$ cat src/rtl/xcvr_dir_ctrl.sv
// Break-before-make sequencer for the dir/nOE pins of one 74245 transceiver.
// Disables, changes dir, re-enables, with programmable dead time on each step.
module xcvr_dir_ctrl #(
    parameter int OFF_CYC = 2,
    parameter int DIR_CYC = 1,
    parameter int ON_CYC  = 2,
    parameter bit LOG     = 1'b0,
    parameter     NAME    = "xcvr_dir_ctrl"
) (
    input  logic clk,
    input  logic _reset,
    input  logic cmd_valid,
    output logic cmd_ready,
    input  logic cmd_en,
    input  logic cmd_dir,
    output logic dir,
    output logic nOE,
    output logic settled,
    output logic busy
);

    localparam int MAX_A   = (OFF_CYC > DIR_CYC) ? OFF_CYC : DIR_CYC;
    localparam int MAX_CYC = (MAX_A > ON_CYC) ? MAX_A : ON_CYC;
    localparam int CW      = (MAX_CYC < 1) ? 1 : $clog2(MAX_CYC + 1);

    localparam logic [CW-1:0] OFF_LD = CW'(OFF_CYC - 1);
    localparam logic [CW-1:0] DIR_LD = CW'(DIR_CYC - 1);
    localparam logic [CW-1:0] ON_LD  = CW'(ON_CYC - 1);

    if (OFF_CYC < 1 || DIR_CYC < 1 || ON_CYC < 1) begin : g_bad_param
        $error("xcvr_dir_ctrl: OFF_CYC, DIR_CYC and ON_CYC must all be >= 1");
    end

    typedef enum logic [2:0] {ST_OFF, ST_DRAIN, ST_DIRSET, ST_ENWAIT, ST_ON} state_t;

    state_t        state_q, state_d;
    logic [CW-1:0] cnt_q, cnt_d;
    logic          dir_q, dir_d;
    logic          noe_q, noe_d;
    logic          settled_q, settled_d;
    logic          ready_q, ready_d;
    logic          tgt_en_q, tgt_en_d;
    logic          tgt_dir_q, tgt_dir_d;
    logic          accept;

    always_ff @(posedge clk or negedge _reset) begin
        if (!_reset) begin
            state_q   <= ST_OFF;
            cnt_q     <= '0;
            dir_q     <= 1'b1;
            noe_q     <= 1'b1;
            settled_q <= 1'b0;
            ready_q   <= 1'b1;
            tgt_en_q  <= 1'b0;
            tgt_dir_q <= 1'b1;
        end else begin
            state_q   <= state_d;
            cnt_q     <= cnt_d;
            dir_q     <= dir_d;
            noe_q     <= noe_d;
            settled_q <= settled_d;
            ready_q   <= ready_d;
            tgt_en_q  <= tgt_en_d;
            tgt_dir_q <= tgt_dir_d;
        end
    end

    always_comb begin
        state_d   = state_q;
        cnt_d     = cnt_q;
        dir_d     = dir_q;
        tgt_en_d  = tgt_en_q;
        tgt_dir_d = tgt_dir_q;
        accept    = cmd_valid && ready_q;

        unique case (state_q)
            ST_OFF: begin
                if (accept) begin
                    tgt_en_d  = cmd_en;
                    tgt_dir_d = cmd_dir;
                    if (cmd_en) begin
                        if (cmd_dir == dir_q) begin
                            state_d = ST_ENWAIT;
                            cnt_d   = ON_LD;
                        end else begin
                            state_d = ST_DIRSET;
                            dir_d   = cmd_dir;
                            cnt_d   = DIR_LD;
                        end
                    end
                end
            end
            ST_ON: begin
                if (accept) begin
                    tgt_en_d  = cmd_en;
                    tgt_dir_d = cmd_dir;
                    if (!(cmd_en && cmd_dir == dir_q)) begin
                        state_d = ST_DRAIN;
                        cnt_d   = OFF_LD;
                    end
                end
            end
            ST_DRAIN: begin
                if (cnt_q != '0) begin
                    cnt_d = cnt_q - CW'(1);
                end else if (!tgt_en_q) begin
                    state_d = ST_OFF;
                    cnt_d   = '0;
                end else if (tgt_dir_q != dir_q) begin
                    state_d = ST_DIRSET;
                    dir_d   = tgt_dir_q;
                    cnt_d   = DIR_LD;
                end else begin
                    state_d = ST_ENWAIT;
                    cnt_d   = ON_LD;
                end
            end
            ST_DIRSET: begin
                if (cnt_q != '0) begin
                    cnt_d = cnt_q - CW'(1);
                end else begin
                    state_d = ST_ENWAIT;
                    cnt_d   = ON_LD;
                end
            end
            ST_ENWAIT: begin
                if (cnt_q != '0) begin
                    cnt_d = cnt_q - CW'(1);
                end else begin
                    state_d = ST_ON;
                    cnt_d   = '0;
                end
            end
            default: begin
                state_d = ST_OFF;
                cnt_d   = '0;
            end
        endcase

        // Pin levels follow the state being entered so every output is a flop.
        noe_d     = !(state_d == ST_ENWAIT || state_d == ST_ON);
        settled_d = (state_d == ST_ON);
        ready_d   = (state_d == ST_OFF || state_d == ST_ON);
    end

    assign dir       = dir_q;
    assign nOE       = noe_q;
    assign settled   = settled_q;
    assign cmd_ready = ready_q;
    assign busy      = !ready_q;

`ifndef SYNTHESIS
    int gap_q;

    always_ff @(posedge clk or negedge _reset) begin
        if (!_reset) begin
            gap_q <= DIR_CYC;
        end else begin
            assert (!(settled_q && noe_q))
                else $error("%s: settled while nOE high", NAME);
            if (dir_d != dir_q) begin
                assert (noe_q && noe_d)
                    else $error("%s: dir changed while nOE low", NAME);
                gap_q <= 0;
            end else if (gap_q < DIR_CYC) begin
                gap_q <= gap_q + 1;
            end
            if (noe_q && !noe_d) begin
                assert (gap_q + 1 >= DIR_CYC)
                    else $error("%s: nOE fell too soon after dir change", NAME);
            end
        end
    end

    if (LOG) begin : g_log
        always @(posedge clk) begin
            if (_reset && state_d != state_q)
                $display("%s: %s -> %s", NAME, state_q.name(), state_d.name());
        end
    end
`endif

endmodule

$ cat config.mk
export PLATFORM = asap7
export DESIGN_NAME = xcvr_dir_ctrl
export DESIGN_NICKNAME = d
export VERILOG_FILES = /design/src/rtl/xcvr_dir_ctrl.sv
export SDC_FILE = /design/constraint.sdc
export NUM_CORES = 1
export LEC_CHECK = 0
export BUFFER_PORTS_ARGS = -buffer_cell BUFx3_ASAP7_75t_R
export CORE_MARGIN = 0.75
export CORE_UTILIZATION = 59
export CORNER = WC
export DETAILED_ROUTE_END_ITERATION = 6
export GPL_ROUTABILITY_DRIVEN = 0
export PLACE_DENSITY = 0.81
export RECOVER_POWER = 100
export SETUP_SLACK_MARGIN = 50.0
export SYNTH_ARGS = -nofsm -noshare
export SYNTH_HDL_FRONTEND = slang
export SYNTH_SLANG_ARGS = --single-unit
$ cat constraint.sdc
# times in ps, capacitances in fF
create_clock -name clk -period 620 [get_ports clk]
set_input_delay 124 -clock clk [delete_from_list [all_inputs] [get_ports clk]]
set_output_delay 124 -clock clk [all_outputs]
set_load 10 [all_outputs]
$ cat asap7_excerpts/config.mk
# Some lines of asap7/config.mk
# The design's config.mk overrides what is set with ?=.
export DONT_USE_CELLS          = *x1p*_ASAP7* *xp*_ASAP7*
export DONT_USE_CELLS          += SDF* ICG*
export IO_PLACER_H             ?= M4
export IO_PLACER_V             ?= M5
export MIN_ROUTING_LAYER       ?= M2
export MIN_CLK_ROUTING_LAYER   ?= M4
export MAX_ROUTING_LAYER       ?= M7
$ cat asap7_excerpts/tech.lef
# Some lines of asap7/lef/asap7_tech_1x_201209.lef
LAYER M1
  TYPE ROUTING ;
  DIRECTION VERTICAL ;
  PITCH 0.036 ;
  WIDTH 0.018 ;
END M1
LAYER M2
  TYPE ROUTING ;
  DIRECTION HORIZONTAL ;
  WIDTH 0.018 ;
  PITCH 0.045 0.036 ;
END M2
LAYER M3
  TYPE ROUTING ;
  DIRECTION VERTICAL ;
  PITCH 0.036 ;
  WIDTH 0.018 ;
END M3
LAYER M4
  TYPE ROUTING ;
  DIRECTION HORIZONTAL ;
  PITCH 0.048 ;
  WIDTH 0.024 ;
END M4
LAYER M5
  TYPE ROUTING ;
  DIRECTION VERTICAL ;
  PITCH 0.048 ;
  WIDTH 0.024 ;
END M5
LAYER M6
  TYPE ROUTING ;
  DIRECTION HORIZONTAL ;
  PITCH 0.064 ;
  WIDTH 0.032 ;
END M6
LAYER M7
  TYPE ROUTING ;
  DIRECTION VERTICAL ;
  PITCH 0.064 ;
  WIDTH 0.032 ;
  TYPE ROUTING ;
  DIRECTION VERTICAL ;
END M7
# Some lines of asap7/lef/asap7sc7p5t_28_R_1x_220121a.lef
SITE asap7sc7p5t
  CLASS CORE ;
  SIZE 0.054 BY 0.270 ;
END asap7sc7p5t
$ cat asap7_excerpts/setRC.tcl
# Some lines of asap7/setRC.tcl
# Resistance in kohm and capacitance in fF, per um of wire. Final timing uses extracted values instead.
set_layer_rc -layer M2 -resistance 4.62311E-02 -capacitance 1.84542E-01
set_layer_rc -layer M3 -resistance 3.63251E-02 -capacitance 1.53955E-01
set_layer_rc -layer M4 -resistance 2.03083E-02 -capacitance 1.89434E-01
set_layer_rc -layer M5 -resistance 1.93005E-02 -capacitance 1.71593E-01
set_layer_rc -layer M6 -resistance 1.18619E-02 -capacitance 1.76146E-01
set_layer_rc -layer M7 -resistance 1.25311E-02 -capacitance 1.47030E-01
set_wire_rc -signal -resistance 3.23151E-02 -capacitance 1.73323E-01
set_wire_rc -clock -resistance 5.13971E-02 -capacitance 1.44549E-01
$ cat asap7_excerpts/cells.lib
/* An excerpt, not the whole library; the values are those that the flow read. It holds, for a
   selection of cell families, the type with the most instances after synthesis of the first run. It
   also covers part of the worst setup path after layout of the first run. Some of that path's arcs
   have their delay table, in full. Further tables are examples, with their first few index points
   only. All files have the units and conditions of the first. Everything else is left out. */
/* asap7/lib/NLDM/asap7sc7p5t_AO_RVT_SS_nldm_211120.lib.gz */
library (asap7sc7p5t_AO_RVT_SS_nldm_211120) {
  delay_model : table_lookup;
  capacitive_load_unit (1,ff);
  leakage_power_unit : "1pW";
  time_unit : "1ps";
  voltage_unit : "1V";
  input_threshold_pct_fall : 50;
  input_threshold_pct_rise : 50;
  nom_temperature : 100;
  nom_voltage : 0.63;
  output_threshold_pct_fall : 50;
  output_threshold_pct_rise : 50;
  slew_lower_threshold_pct_fall : 10;
  slew_lower_threshold_pct_rise : 10;
  slew_upper_threshold_pct_fall : 90;
  slew_upper_threshold_pct_rise : 90;
  operating_conditions (PVT_0P63V_100C) {
    process : 1;
    temperature : 100;
    voltage : 0.63;
  }
  cell (AO21x1_ASAP7_75t_R) {
    area : 0.08748;
    leakage_power () {
      value : 1595.57;
    }
    pin (Y) {
      direction : output;
      function : "(A1 * A2) + (B)";
    }
    pin (A1) {
      direction : input;
      capacitance : 0.514506;
      rise_capacitance : 0.514506;
      fall_capacitance : 0.50706;
    }
    pin (A2) {
      direction : input;
      capacitance : 0.528252;
      rise_capacitance : 0.528014;
      fall_capacitance : 0.528252;
    }
    pin (B) {
      direction : input;
      capacitance : 0.529141;
      rise_capacitance : 0.525341;
      fall_capacitance : 0.529141;
    }
  }
}
/* asap7/lib/NLDM/asap7sc7p5t_INVBUF_RVT_SS_nldm_220122.lib.gz */
library (asap7sc7p5t_INVBUF_RVT_SS_nldm_211120) {
  lu_table_template (delay_template_7x7_x1) {
    variable_1 : input_net_transition;
    variable_2 : total_output_net_capacitance;
  }
  cell (INVx1_ASAP7_75t_R) {
    area : 0.04374;
    leakage_power () {
      value : 707.158;
    }
    pin (Y) {
      direction : output;
      function : "!A";
      timing () {
        related_pin : "A";
        timing_sense : negative_unate;
        timing_type : combinational;
        cell_rise (delay_template_7x7_x1) {
          index_1 ("5, 10, 20, 40, 80, 160, 320");
          index_2 ("0.72, 1.44, 2.88, 5.76, 11.52, 23.04, 46.08");
          values ( \
            "9.93603, 14.6233, 23.8787, 42.3144, 79.1168, 152.711, 299.817", \
            "11.7055, 16.4251, 25.6911, 44.1006, 80.8881, 154.471, 301.598", \
            "15.21, 20.0288, 29.3156, 47.7034, 84.4857, 158.116, 305.027", \
            "20.1677, 26.8262, 36.9058, 55.3468, 92.0173, 165.379, 312.396", \
            "26.7299, 36.0015, 49.924, 70.5385, 107.323, 180.453, 327.172", \
            "35.0102, 47.861, 67.3146, 96.2208, 137.845, 211.234, 357.597", \
            "45.5214, 63.2034, 89.6068, 130.32, 188.379, 272.288, 419.513" \
          );
        }
      }
    }
    pin (A) {
      direction : input;
      capacitance : 0.578766;
      rise_capacitance : 0.578766;
      fall_capacitance : 0.578112;
    }
  }
}
/* asap7/lib/NLDM/asap7sc7p5t_OA_RVT_SS_nldm_211120.lib.gz */
library (asap7sc7p5t_OA_RVT_SS_nldm_211120) {
  cell (OA21x2_ASAP7_75t_R) {
    area : 0.10206;
    leakage_power () {
      value : 2495.68;
    }
    pin (Y) {
      direction : output;
      function : "(A1 * B) + (A2 * B)";
    }
    pin (A1) {
      direction : input;
      capacitance : 0.513005;
      rise_capacitance : 0.508331;
      fall_capacitance : 0.513005;
    }
    pin (A2) {
      direction : input;
      capacitance : 0.542924;
      rise_capacitance : 0.542924;
      fall_capacitance : 0.542145;
    }
    pin (B) {
      direction : input;
      capacitance : 0.531608;
      rise_capacitance : 0.531608;
      fall_capacitance : 0.525547;
    }
  }
}
/* asap7/lib/NLDM/asap7sc7p5t_SEQ_RVT_SS_nldm_220123.lib */
library (asap7sc7p5t_SEQ_RVT_SS_nldm_220123) {
  lu_table_template (delay_template_7x7) {
    variable_1 : input_net_transition;
    variable_2 : total_output_net_capacitance;
  }
  power_lut_template (passive_power_template_7x1) {
    variable_1 : input_transition_time;
  }
  cell (DFFASRHQNx1_ASAP7_75t_R) {
    area : 0.37908;
    leakage_power () {
      value : 4004.39;
    }
    pin (QN) {
      direction : output;
      function : "IQN";
      timing () {
        related_pin : "CLK";
        timing_sense : non_unate;
        timing_type : rising_edge;
        cell_fall (delay_template_7x7) {
          index_1 ("5, 10, 20, 40, 80, 160, 320");
          index_2 ("0.72, 1.44, 2.88, 5.76, 11.52, 23.04, 46.08");
          values ( \
            "80.3453, 89.6984, 103.894, 124.444, 157.11, 215.258, 327.35", \
            "82.1774, 91.5516, 105.75, 126.286, 158.988, 217.08, 329.112", \
            "85.879, 95.2297, 109.433, 129.978, 162.66, 220.817, 332.963", \
            "92.7843, 102.134, 116.347, 136.878, 169.595, 227.733, 339.94", \
            "103.8, 113.186, 127.4, 147.952, 180.674, 238.76, 350.848", \
            "119.48, 128.851, 143.06, 163.615, 196.357, 254.443, 366.515", \
            "141.763, 151.05, 165.217, 185.76, 218.484, 276.574, 388.898" \
          );
        }
      }
    }
    pin (CLK) {
      direction : input;
      capacitance : 0.433982;
      rise_capacitance : 0.433982;
      fall_capacitance : 0.433396;
      internal_power () {
        when : "(!D * !RESETN * !SETN * !QN)";
        rise_power (passive_power_template_7x1) {
          index_1 ("5, 10");
          values ( \
            "0.212268, 0.210696" \
          );
        }
      }
    }
    pin (D) {
      direction : input;
      capacitance : 0.527811;
      rise_capacitance : 0.527811;
      fall_capacitance : 0.521693;
    }
    pin (RESETN) {
      direction : input;
      capacitance : 0.704025;
      rise_capacitance : 0.704025;
      fall_capacitance : 0.701066;
    }
    pin (SETN) {
      direction : input;
      capacitance : 1.02641;
      rise_capacitance : 1.02641;
      fall_capacitance : 1.0259;
    }
    ff (IQN,IQNN) {
      clear : "!SETN";
      clocked_on : "CLK";
      next_state : "!D";
      preset : "!RESETN";
    }
  }
}
/* asap7/lib/NLDM/asap7sc7p5t_SIMPLE_RVT_SS_nldm_211120.lib.gz */
library (asap7sc7p5t_SIMPLE_RVT_SS_nldm_211120) {
  cell (AND3x1_ASAP7_75t_R) {
    area : 0.08748;
    leakage_power () {
      value : 1507.8;
    }
    pin (Y) {
      direction : output;
      function : "(A * B * C)";
    }
    pin (A) {
      direction : input;
      capacitance : 0.548668;
      rise_capacitance : 0.547046;
      fall_capacitance : 0.548668;
    }
    pin (B) {
      direction : input;
      capacitance : 0.511133;
      rise_capacitance : 0.511133;
      fall_capacitance : 0.501984;
    }
    pin (C) {
      direction : input;
      capacitance : 0.510343;
      rise_capacitance : 0.510343;
      fall_capacitance : 0.499426;
    }
  }
}
**Use of the excerpt's cells after synthesis of the first run**

Cells by type:

| cell | number | area (um2) |
|---|---|---|
| INVx1 | 11 | 0.481 |
| DFFASRHQNx1 | 10 | 3.791 |
| OA21x2 | 5 | 0.510 |
| AND3x1 | 5 | 0.437 |
| AO21x1 | 5 | 0.437 |
| types not in the excerpt (21) | 36 | 4.112 |
| total | 72 | 9.769 |

**Slew, load and delay along the final worst setup path of the first run**

With extracted wires. A load is pins plus wire; the timer also models wire resistance, so a delay can differ from the table's value at that load.

- Path kind: flip-flop to output port
- Clock arrival at the launching flip-flop: 56.5 ps

Arcs:

| cell | pins | edge in and out | input wire delay (ps) | input slew (ps) | fanout | output load (fF) | cell delay (ps) |
|---|---|---|---|---|---|---|---|
| DFFASRHQNx1 | CLK to QN | rise to fall | 0.0 | 27.2 | 7 | 4.84 | 125.7 |
| INVx1 | A to Y | fall to rise | 0.4 | 82.4 | 6 | 4.06 | 58.8 |
| BUFx2 | A to Y | rise to rise | 0.2 | 77.1 | 1 | 10.12 | 75.1 |

- Arrival time: 317.5 ps
- Required time: 496.0 ps
- Path slack: 178.5 ps

==> results of run 1 <==
[synth_stat cells]
cell type | count | area share
OR2x2 | 2 | 0.018
BUFx3 | 1 | 0.0090
BUFx6f | 1 | 0.015
AO32x1 | 2 | 0.024
AOI211x1 | 1 | 0.018
AND2x2 | 1 | 0.0090
AND5x1 | 3 | 0.036
AND2x4 | 2 | 0.030
INVx2 | 1 | 0.0060
XNOR2x2 | 1 | 0.016
OR3x1 | 4 | 0.036
AND4x1 | 2 | 0.021
BUFx2 | 1 | 0.0075
XOR2x1 | 1 | 0.018
AO221x2 | 1 | 0.016
NAND2x1 | 5 | 0.045
INVx1 | 11 | 0.049
AND5x2 | 1 | 0.030
TIEHIx1 | 1 | 0.0045
OA211x2 | 2 | 0.024
DFFASRHQNx1 | 10 | 0.39
OA22x2 | 1 | 0.015
AND3x1 | 5 | 0.045
AOI21x1 | 2 | 0.024
OA21x2 | 5 | 0.052
AO21x1 | 5 | 0.045
[power groups by stage]
stage	clock network, uW	logic, uW	registers, uW
6_report	8.57	66.8	31.0
2_1_floorplan	0	61.5	33.7
3_5_place_dp	0	68.4	31.7
5_1_grt	8.90	69.8	31.7
3_3_place_gp	0	68.1	31.6
4_1_cts	8.47	68.8	31.3
[sequential cells by signal, indices dropped and copies added, names as in the netlist]
signal and count:
state_q 3, cnt_q 2, cmd_ready 1, dir 1
nOE 1, tgt_dir_q 1, tgt_en_q 1
[logic make-up after synthesis]
logic type / count (synthesis) / synth area share
other: 1 / 0.00448
XOR/XNOR: 2 / 0.0343
AND/OR/NAND/NOR: 25 / 0.269
AO/OA/AOI/OAI: 19 / 0.218
buffers and inverters: 15 / 0.0866
flip-flops: 10 / 0.388
[cell usage in the layout, fill, tap and decap left out]
master / Yosys / layout
AND2x2: 1 / 2
AND2x4: 2 / 1
AND3x1: 5 / 5
AND4x1: 2 / 2
AND5x1: 3 / 3
AND5x2: 1 / 1
AO21x1: 5 / 5
AO221x2: 1 / 1
AO32x1: 2 / 2
AOI211x1: 1 / 1
AOI21x1: 2 / 2
BUFx2: 1 / 9
BUFx3: 1 / 3
DFFASRHQNx1: 10 / 10
INVx1: 11 / 11
INVx2: 1 / 1
NAND2x1: 5 / 5
OA211x2: 2 / 2
OA21x2: 5 / 5
OA22x2: 1 / 1
OR2x2: 2 / 2
OR3x1: 4 / 4
TIEHIx1: 1 / 10
XNOR2x2: 1 / 1
XOR2x1: 1 / 1
[worst max path at each step]
stage	cells past startpoint	startpoint	slack [ps]	end
2_1_floorplan	6	cmd_ready	158	nOE
3_3_place_gp	6	cmd_dir	236	nOE
3_5_place_dp	6	cmd_dir	234	nOE
4_1_cts	2	state_q[2]	192	settled
5_1_grt	2	state_q[2]	166	settled
6_report	2	state_q[2]	179	settled
[cell type report]
class | instances | area share
multi-input combinational | 46 | 0.436
sequential | 10 | 0.329
tap | 28 | 0.0708
timing repair buffer | 9 | 0.0607
inverter | 12 | 0.0468
tie | 10 | 0.0379
clock buffer | 3 | 0.0190
[metrics by stage]
step | util | instance area (um^2) | cells | total power, uW
after floorplan | - | 10.2 | 81 | 95.1
after global placement | 0.749 | 11.5 | 115 | 99.7
after detailed placement | 0.749 | 11.5 | 115 | 100
after CTS | 0.763 | 11.7 | 118 | 109
after global routing | 0.753 | 11.5 | 118 | 110
final | 0.753 | 11.5 | 118 | 106
[layer usage]
metal,share of wire,vias to the layer above,track usage
M1,-,278,-
M2,0.38,406,0.183
M3,0.50,44,0.148
M4,0.095,4,0.0193
M5,0.018,0,0.0294
M6,0,0,0
M7,0,-,0
==> results.sh, run 1 <==
export IMPL_status="finished clean"
export IMPL_timing_hold_ws_ps=66.6
export IMPL_setup_violations=0
export IMPL_nNetsFinal=97
export IMPL_sw_frac_of_total=0.461
export IMPL_cpLargestDelayFamily="buffers and inverters"
export IMPL_fmax_mhz=2270
export IMPL_cts_resized=0
export IMPL_relSlewSlack=0.710
export IMPL_seqCellArea_um2=3.79
export IMPL_clkPwrFrac=0.081
export IMPL_cts_root_buf="BUFx2"
export IMPL_clk_path_buf_depth=2
export IMPL_dr_wl_m4_um=16
export IMPL_core_area_um2=15.3
export IMPL_clk_latency_ps=57
export IMPL_worstSetupPathType="reg -> out"
export IMPL_routed_via_count=732
export IMPL_r2r_cells=5
export IMPL_power_density_nw_per_um2=9230
export IMPL_power_frac_seq=0.291
export IMPL_finalWorstSetupSlack_ps=179
export IMPL_cts_tree="built"
export IMPL_crit_path_end_kind="output port"
export IMPL_fin_crit_ps=441
export IMPL_grt_first_pass_wirelength_um=287
export IMPL_p_comb_frac=0.628
export IMPL_drive_above_1_share=0.322
export IMPL_min_path_type="in -> async"
export IMPL_crit_path_top_delay_cell="DFFASRHQNx1"
export IMPL_ys_warnings_count=1
export IMPL_drv_slew=0
export IMPL_grt_overflow=0
export IMPL_synthCells=72
export IMPL_min_period_over_period=0.712
export IMPL_start_kind="register"
export IMPL_ctsHoldBuffers=0
export IMPL_rows=14
export IMPL_synth_area_um2=9.77
export IMPL_drt_total_wl_um=169
export IMPL_ant_nets=0
export IMPL_dieArea_um2=31.0
export IMPL_routedWlPerCell_um=1.43
export IMPL_seq_area_frac_synth=0.388
export IMPL_initial_utilization=0.638
export IMPL_cts_sinks=10
export IMPL_nFillCells=96
export IMPL_p_int_uw=57.2
export IMPL_multiInputGateArea_um2=5.03
export IMPL_cts_htree_levels=1
export IMPL_path_max_fanout=7
export IMPL_grt_total_usage=0.0773
export IMPL_skew_ps=3.58
export IMPL_dp_slack_ps=234
export IMPL_cp_buffers_inverters=2
export IMPL_cts_setup_buffers=0
export IMPL_portBuffers=9
export IMPL_grt_max_degree=11
export IMPL_first_iter_violations=12
export IMPL_hold_violations=0
export IMPL_dp_hpwl_um=131
export IMPL_max_stage_delay_ps=126
export IMPL_cp_required_ps=496
export IMPL_clk_pin_slew_worst_paths_ps=27
export IMPL_rsz0062_at_grt="false"
export IMPL_first_pass_iters=2
export IMPL_worst_pin_slew_ps=92.8
export IMPL_crit_path_cell_trace="INVx1 > BUFx2"
export IMPL_syn_avg_cell_area_um2=0.136
export IMPL_static_leakage_power_uw=0.0998
export IMPL_rr_startpoint="state_q[0]"
export IMPL_ys_ff_latch=10
export IMPL_ir_drop_mv=2.30
export IMPL_drc_errors=0
export IMPL_wl_m2_um=65
export IMPL_cts_buffers=3
export IMPL_dr_wl_m3_um=84
export IMPL_vias_per_cell=6.20
export IMPL_area_growth_pct=18.1
export IMPL_r2r_end="dir"
export IMPL_yosysUniqueCellTypes=26
export IMPL_r2r_slack_ps=241
export IMPL_die_w_um=5.57
export IMPL_p_sw_uw=49.1
export IMPL_antennaDiodeCount=0
export IMPL_worstPathArrival_ps=317
export IMPL_grt_pass1_vias=667
export IMPL_dieHeight_um=5.57
export IMPL_setup_tns_final_ps=0
export IMPL_cap_viol_max_count=0
export IMPL_boundaryPins=10
No activity file was read; power rests on OpenSTA's default activity.
==> run 2, diff against run 1 <==
Settings changed: CORE_UTILIZATION 59 to 50, PLACE_DENSITY 0.81 to 0.73.
Clock period 620 ps to 401 ps, I/O delays scaled along.
==> run 2 against run 1 <==
Against the previous run:
- utilization shrank 9.1 points
- non-clock buffer count up 10
- via count is 9.0% higher
- worst setup slack worse by 130 ps
- count of clock-buffer cells in the layout unchanged
- sequential cell count unchanged
- cell count increased by 12%
- critical path type is now reg -> reg
==> results.sh, run 2 (synthesized netlist as in run 1, its figures left out) <==
export IMPL_status="finished clean"
export IMPL_grt_pass1_vias=716
export IMPL_cap_viol_max_count=0
export IMPL_r2r_slack_ps=48
export IMPL_cts_tree="built"
export IMPL_antennaDiodeCount=0
export IMPL_top_register="state_q"
export IMPL_rsz0062_at_grt="true"
export IMPL_dp_hpwl_um=134
export IMPL_power_uw=178
export IMPL_relSlewSlack=0.743
export IMPL_crit_path_end_kind="register"
export IMPL_clkPwrFrac=0.074
export IMPL_sw_frac_of_total=0.448
export IMPL_cts_sinks=10
export IMPL_worst_pin_slew_ps=82.2
export IMPL_hold_violations=0
export IMPL_grt_total_usage=0.0722
export IMPL_drive_above_1_share=0.400
export IMPL_boundaryPins=10
export IMPL_grt_max_degree=11
export IMPL_drt_total_wl_um=185
export IMPL_finalInstanceArea_um2=12.5
export IMPL_fmax_mhz=2840
export IMPL_cts_root_buf="BUFx2"
export IMPL_min_period_over_period=0.879
export IMPL_static_leakage_power_uw=0.119
export IMPL_path_max_fanout=3
export IMPL_skew_ps=3.72
export IMPL_drv_slew=0
export IMPL_p_comb_frac=0.680
export IMPL_worstSetupPathType="reg -> reg"
export IMPL_initial_utilization=0.517
export IMPL_routed_via_count=798
export IMPL_ir_drop_mv=3.55
export IMPL_area_growth_pct=28.1
export IMPL_grt_overflow=0
export IMPL_reg_top3="state_q x3, cnt_q x2"
export IMPL_layout_commonest_cell="BUFx2"
export IMPL_utilization=0.662
export IMPL_power_density_nw_per_um2=14300
export IMPL_clk_path_buf_depth=2
export IMPL_routedWlPerCell_um=1.40
export IMPL_portBuffers=9
export IMPL_rr_startpoint="dir"
export IMPL_cts_htree_levels=1
export IMPL_vias_per_cell=6.05
export IMPL_clk_latency_ps=57
export IMPL_core_area_um2=18.9
export IMPL_min_path_type="in -> async"
export IMPL_die_w_um=5.92
export IMPL_drc_errors=0
export IMPL_startpoint="dir"
export IMPL_p_int_uw=98.4
export IMPL_largest_reg_flops=3
export IMPL_worstPathArrival_ps=381
export IMPL_setup_violations=0
export IMPL_r2r_end="state_q[0]"
export IMPL_placed_area_um2=11.8
export IMPL_rows=16
export IMPL_dieArea_um2=35.0
export IMPL_first_iter_violations=11
export IMPL_dp_slack_ps=52.7
export IMPL_r2r_cells=5
export IMPL_fin_crit_ps=353
export IMPL_grt_first_pass_wirelength_um=305
export IMPL_ant_nets=0
export IMPL_cts_buffers=3
export IMPL_cp_required_ps=429
export IMPL_p_sw_uw=79.9
export IMPL_start_kind="register"
export IMPL_first_pass_iters=2
export IMPL_dieHeight_um=5.92
export IMPL_most_common_layout_cells="17 x BUFx2, 10 x INVx1, 10 x DFFASRHQNx1, 10 x TIEHIx1"
export IMPL_power_frac_seq=0.246
export IMPL_clk_pin_slew_worst_paths_ps=28
export IMPL_nNetsFinal=107
export IMPL_finalWorstSetupSlack_ps=48.4
[run 2: cell types whose count changed in the layout (fill, tap and decap cells not counted)]
cell	change
BUFx2	+8
INVx3	+2
BUFx3	+1
BUFx6f	+1
INVx1	-1
INVx2	-1
[run 2: cell type report]
type / instances / area (um^2)
fill: 120 / 6.39
multi-input combinational: 46 / 5.03
sequential: 10 / 3.79
timing repair buffer: 19 / 1.52
tap: 32 / 0.933
inverter: 12 / 0.583
tie: 10 / 0.437
clock buffer: 3 / 0.219
[run 2: timing repair]
item,in CTS,in global routing
hold buffers,0,0
setup endpoints to repair,2,5
pin swaps,4,7
setup buffers,3,4
hold endpoints to repair,0,0
resized for setup,3,4
[run 2: worst max-delay path by stage]
stage / endpoint / slack [ps] / depth (start not counted)
CTS: nOE / 50 / 5
floorplan: nOE / -46 / 6
finish: state_q[0] / 48 / 5
global route: state_q[0] / 36 / 5
global placement: nOE / 55 / 5
detailed placement: nOE / 53 / 5
[run 2: power by group through the flow]
stage / combinational, uW / clock [uW] / sequential, uW
after global routing: 127 / 14.1 / 44.7
after CTS: 120 / 13.2 / 44.3
after detailed placement: 113 / 0 / 45.3
after global placement: 113 / 0 / 45.3
after floorplan: 95.4 / 0 / 52.3
final: 121 / 13.2 / 43.9
[run 2: worst max-delay path, cell delays in order (launching register included)]
cell         delay, ps
DFFASRHQNx1        107
XOR2x1              51
AND5x1              61
OR3x1               32
AO21x1              40
BUFx2               32
[run 2: routing by layer]
metal | GRT usage | wire [um] | vias to the layer above
M1 | - | - | 298
M2 | 0.152 | 68 | 425
M3 | 0.150 | 95 | 66
M4 | 0.0222 | 17 | 9
M5 | 0.0282 | 4 | 0
M6 | 0 | 0 | 0
M7 | 0 | 0 | -
[run 2: metrics by stage]
stage | hold slack [ps] | instances | setup TNS [ps]
global route | 20.7 | 132 | 0
finish | 22.8 | 132 | 0
CTS | 16.1 | 128 | 0
detailed placement | 81.4 | 122 | 0
floorplan | 37.4 | 81 | -222
global placement | 81.3 | 122 | 0
==> run 3, diff against run 2 <==
Settings changed: ABC_AREA set to 1, CORE_UTILIZATION 50 to 51.
==> run 3 against run 2 <==
Against the previous run:
- utilization decreased by 1.4 points
- area after synthesis increased by 20%
- sequential power barely moved
- sequential cell count did not move
- total power increased by 22%
- cell count is 3.8% higher
- fmax is 1.7% lower
- non-clock buffer count down 4
- design area rose by 13%
- largest cell class unchanged
- highest routed layer unchanged
==> results.sh, run 3 <==
export IMPL_initial_utilization=0.538
export IMPL_yosysUniqueCellTypes=27
export IMPL_area_growth_pct=20.4
export IMPL_rsz0062_at_grt="true"
export IMPL_static_leakage_power_uw=0.132
export IMPL_cap_viol_max_count=0
export IMPL_drv_slew=0
export IMPL_nFillCells=124
export IMPL_fmax_mhz=2790
export IMPL_boundaryPins=10
export IMPL_max_stage_delay_ps=87
export IMPL_cp_buffers_inverters=1
export IMPL_grt_total_usage=0.0619
export IMPL_ir_drop_mv=4.93
export IMPL_synth_area_um2=11.7
export IMPL_routedWlPerCell_um=1.31
export IMPL_largest_reg_flops=3
export IMPL_cts_buffers=3
export IMPL_ctsHoldBuffers=0
export IMPL_synth_most_common_cell="DFFASRHQNx1"
export IMPL_placed_area_um2=13.7
export IMPL_power_frac_seq=0.201
export IMPL_r2r_end="nOE"
export IMPL_worst_pin_slew_ps=87.3
export IMPL_reg_top3="state_q x3, cnt_q x2"
export IMPL_drt_total_wl_um=179
export IMPL_seq_area_frac_synth=0.323
export IMPL_cts_tree="built"
export IMPL_r2r_cells=6
export IMPL_die_w_um=6.30
export IMPL_portBuffers=9
export IMPL_cp_required_ps=431
export IMPL_ys_top_cells_by_area="DFFASRHQNx1 32%, NAND2x2 7.5%, NAND3x2 5.0%, NOR2x2 5.0%, BUFx12f 4.5%"
export IMPL_clk_pin_slew_worst_paths_ps=31
export IMPL_synth_common_cells="10 x DFFASRHQNx1, 8 x INVx1, 6 x NAND2x2, 6 x NOR2x1"
export IMPL_synthCells=77
export IMPL_rows=17
export IMPL_start_kind="register"
export IMPL_grt_max_degree=11
export IMPL_most_common_layout_cells="13 x BUFx2, 10 x DFFASRHQNx1, 10 x TIEHIx1"
export IMPL_ys_ff_latch=10
export IMPL_routed_via_count=705
export IMPL_async_flop_share=1.00
export IMPL_nNetsFinal=109
export IMPL_clkPwrFrac=0.095
export IMPL_first_iter_violations=12
export IMPL_antennaDiodeCount=0
export IMPL_r2r_slack_ps=42
export IMPL_clk_path_buf_depth=2
export IMPL_status="finished clean"
export IMPL_first_pass_iters=2
export IMPL_dp_hpwl_um=148
export IMPL_fin_crit_ps=359
export IMPL_grt_overflow=0
export IMPL_p_sw_uw=110
export IMPL_crit_path_end_kind="register"
export IMPL_ys_warnings_count=1
export IMPL_skew_ps=3.56
export IMPL_sw_frac_of_total=0.503
export IMPL_synth_top_cell_by_area="DFFASRHQNx1"
export IMPL_timing_hold_ws_ps=19.2
export IMPL_min_period_over_period=0.895
export IMPL_min_path_type="in -> async"
export IMPL_top_register="state_q"
export IMPL_p_int_uw=108
export IMPL_crit_path_top_delay_cell="DFFASRHQNx1"
export IMPL_rr_startpoint="state_q[0]"
export IMPL_layout_commonest_cell="BUFx2"
export IMPL_drive_above_1_share=0.437
export IMPL_relSlewSlack=0.727
export IMPL_ant_nets=0
export IMPL_synth_top_area_share=0.323
export IMPL_cts_root_buf="BUFx2"
export IMPL_hold_violations=0
export IMPL_cts_sinks=10
export IMPL_cp_common_cell="NAND2x1"
export IMPL_worstPathArrival_ps=389
export IMPL_core_area_um2=21.8
export IMPL_grt_pass1_vias=692
export IMPL_worstSetupPathType="reg -> reg"
export IMPL_power_density_nw_per_um2=15400
export IMPL_path_max_fanout=6
export IMPL_crit_path_cell_trace="BUFx2 > NAND2x1 > NOR2x1 > NAND2x1 > NAND3x1 > AOI21x1"
export IMPL_p_comb_frac=0.704
export IMPL_grt_first_pass_wirelength_um=307
export IMPL_dieHeight_um=6.30
export IMPL_synth_ff_type="DFFASRHQNx1"
export IMPL_dieArea_um2=39.7
export IMPL_drc_errors=0
export IMPL_cts_htree_levels=1
export IMPL_clk_latency_ps=59
export IMPL_setup_violations=0
export IMPL_cpLargestDelayFamily="simple AND/OR/NAND/NOR gates"
export IMPL_syn_avg_cell_area_um2=0.152
export IMPL_finalInstanceArea_um2=14.1
export IMPL_vias_per_cell=5.15
==> run 3: cell count changes after synthesis, sizes merged, moves of 4 or more <==
cell and delta:
NOR2 +10, NAND2 +5, NAND3 +5, AND5 -4
OR3 -4
==> run 3: layout make-up <==
cell class | count | area (um^2) | share of cell area
clock buffers | 4 | 0.394 | 0.0279
flip-flops and latches | 10 | 3.79 | 0.268
tie cells | 10 | 0.437 | 0.0310
inverters | 13 | 0.744 | 0.0526
repair buffers | 15 | 1.25 | 0.0888
multi-input cells | 51 | 6.52 | 0.461
well taps | 34 | 0.991 | 0.0702
==> run 3: stage by stage <==
| stage | setup WS (ps) | setup TNS [ps] | total power (uW) | utilization | std cells |
|---|---|---|---|---|---|
| finish | 42.1 | 0 | 218 | 0.648 | 137 |
| global route | 24.8 | 0 | 227 | 0.648 | 137 |
| global placement | 57.2 | 0 | 198 | 0.630 | 129 |
| floorplan | -15.2 | -43.3 | 187 | - | 86 |
| CTS | 50.7 | 0 | 222 | 0.652 | 134 |
| detailed placement | 51.7 | 0 | 200 | 0.630 | 129 |
==> run 3: kinds of logic after synthesis <==
| family | count (synthesis) | synth area share |
|---|---|---|
| other cells | 1 | 0.00373 |
| buf+inv | 15 | 0.108 |
| flops | 10 | 0.323 |
| compound gates | 14 | 0.134 |
| simple gates | 34 | 0.390 |
| xor+xnor | 3 | 0.0410 |
==> run 3: worst max path at each step <==
stage,depth (start not counted),startpoint,to
6_report,6,state_q[0],nOE
3_3_place_gp,6,cnt_q[0],dir
2_1_floorplan,6,cmd_ready,dir
3_5_place_dp,6,cnt_q[0],dir
4_1_cts,6,cnt_q[0],dir
5_1_grt,6,state_q[0],nOE
==> run 3: what timing repair did <==
action	in CTS	in global routing
endpoints found under the setup margin	1	6
gates resized for setup	0	5
pin swaps	0	1
setup buffers	1	3
==> run 3: routing by layer <==
layer	share of wire	up-vias	GRT usage	routed length, um
M1	-	281	-	-
M2	0.41	383	0.133	73
M3	0.51	33	0.122	92
M4	0.045	8	0.0146	8
M5	0.028	0	0.0334	5
M6	0	0	0	0
M7	0	-	0	0
==> run 3: power by group through the flow <==
stage,clock (uW),combinational (uW),sequential [uW]
after floorplan,0,135,52.9
after CTS,21.0,154,46.9
final,20.8,154,43.8
after global routing,21.8,161,44.4
after global placement,0,150,48.2
after detailed placement,0,151,48.4
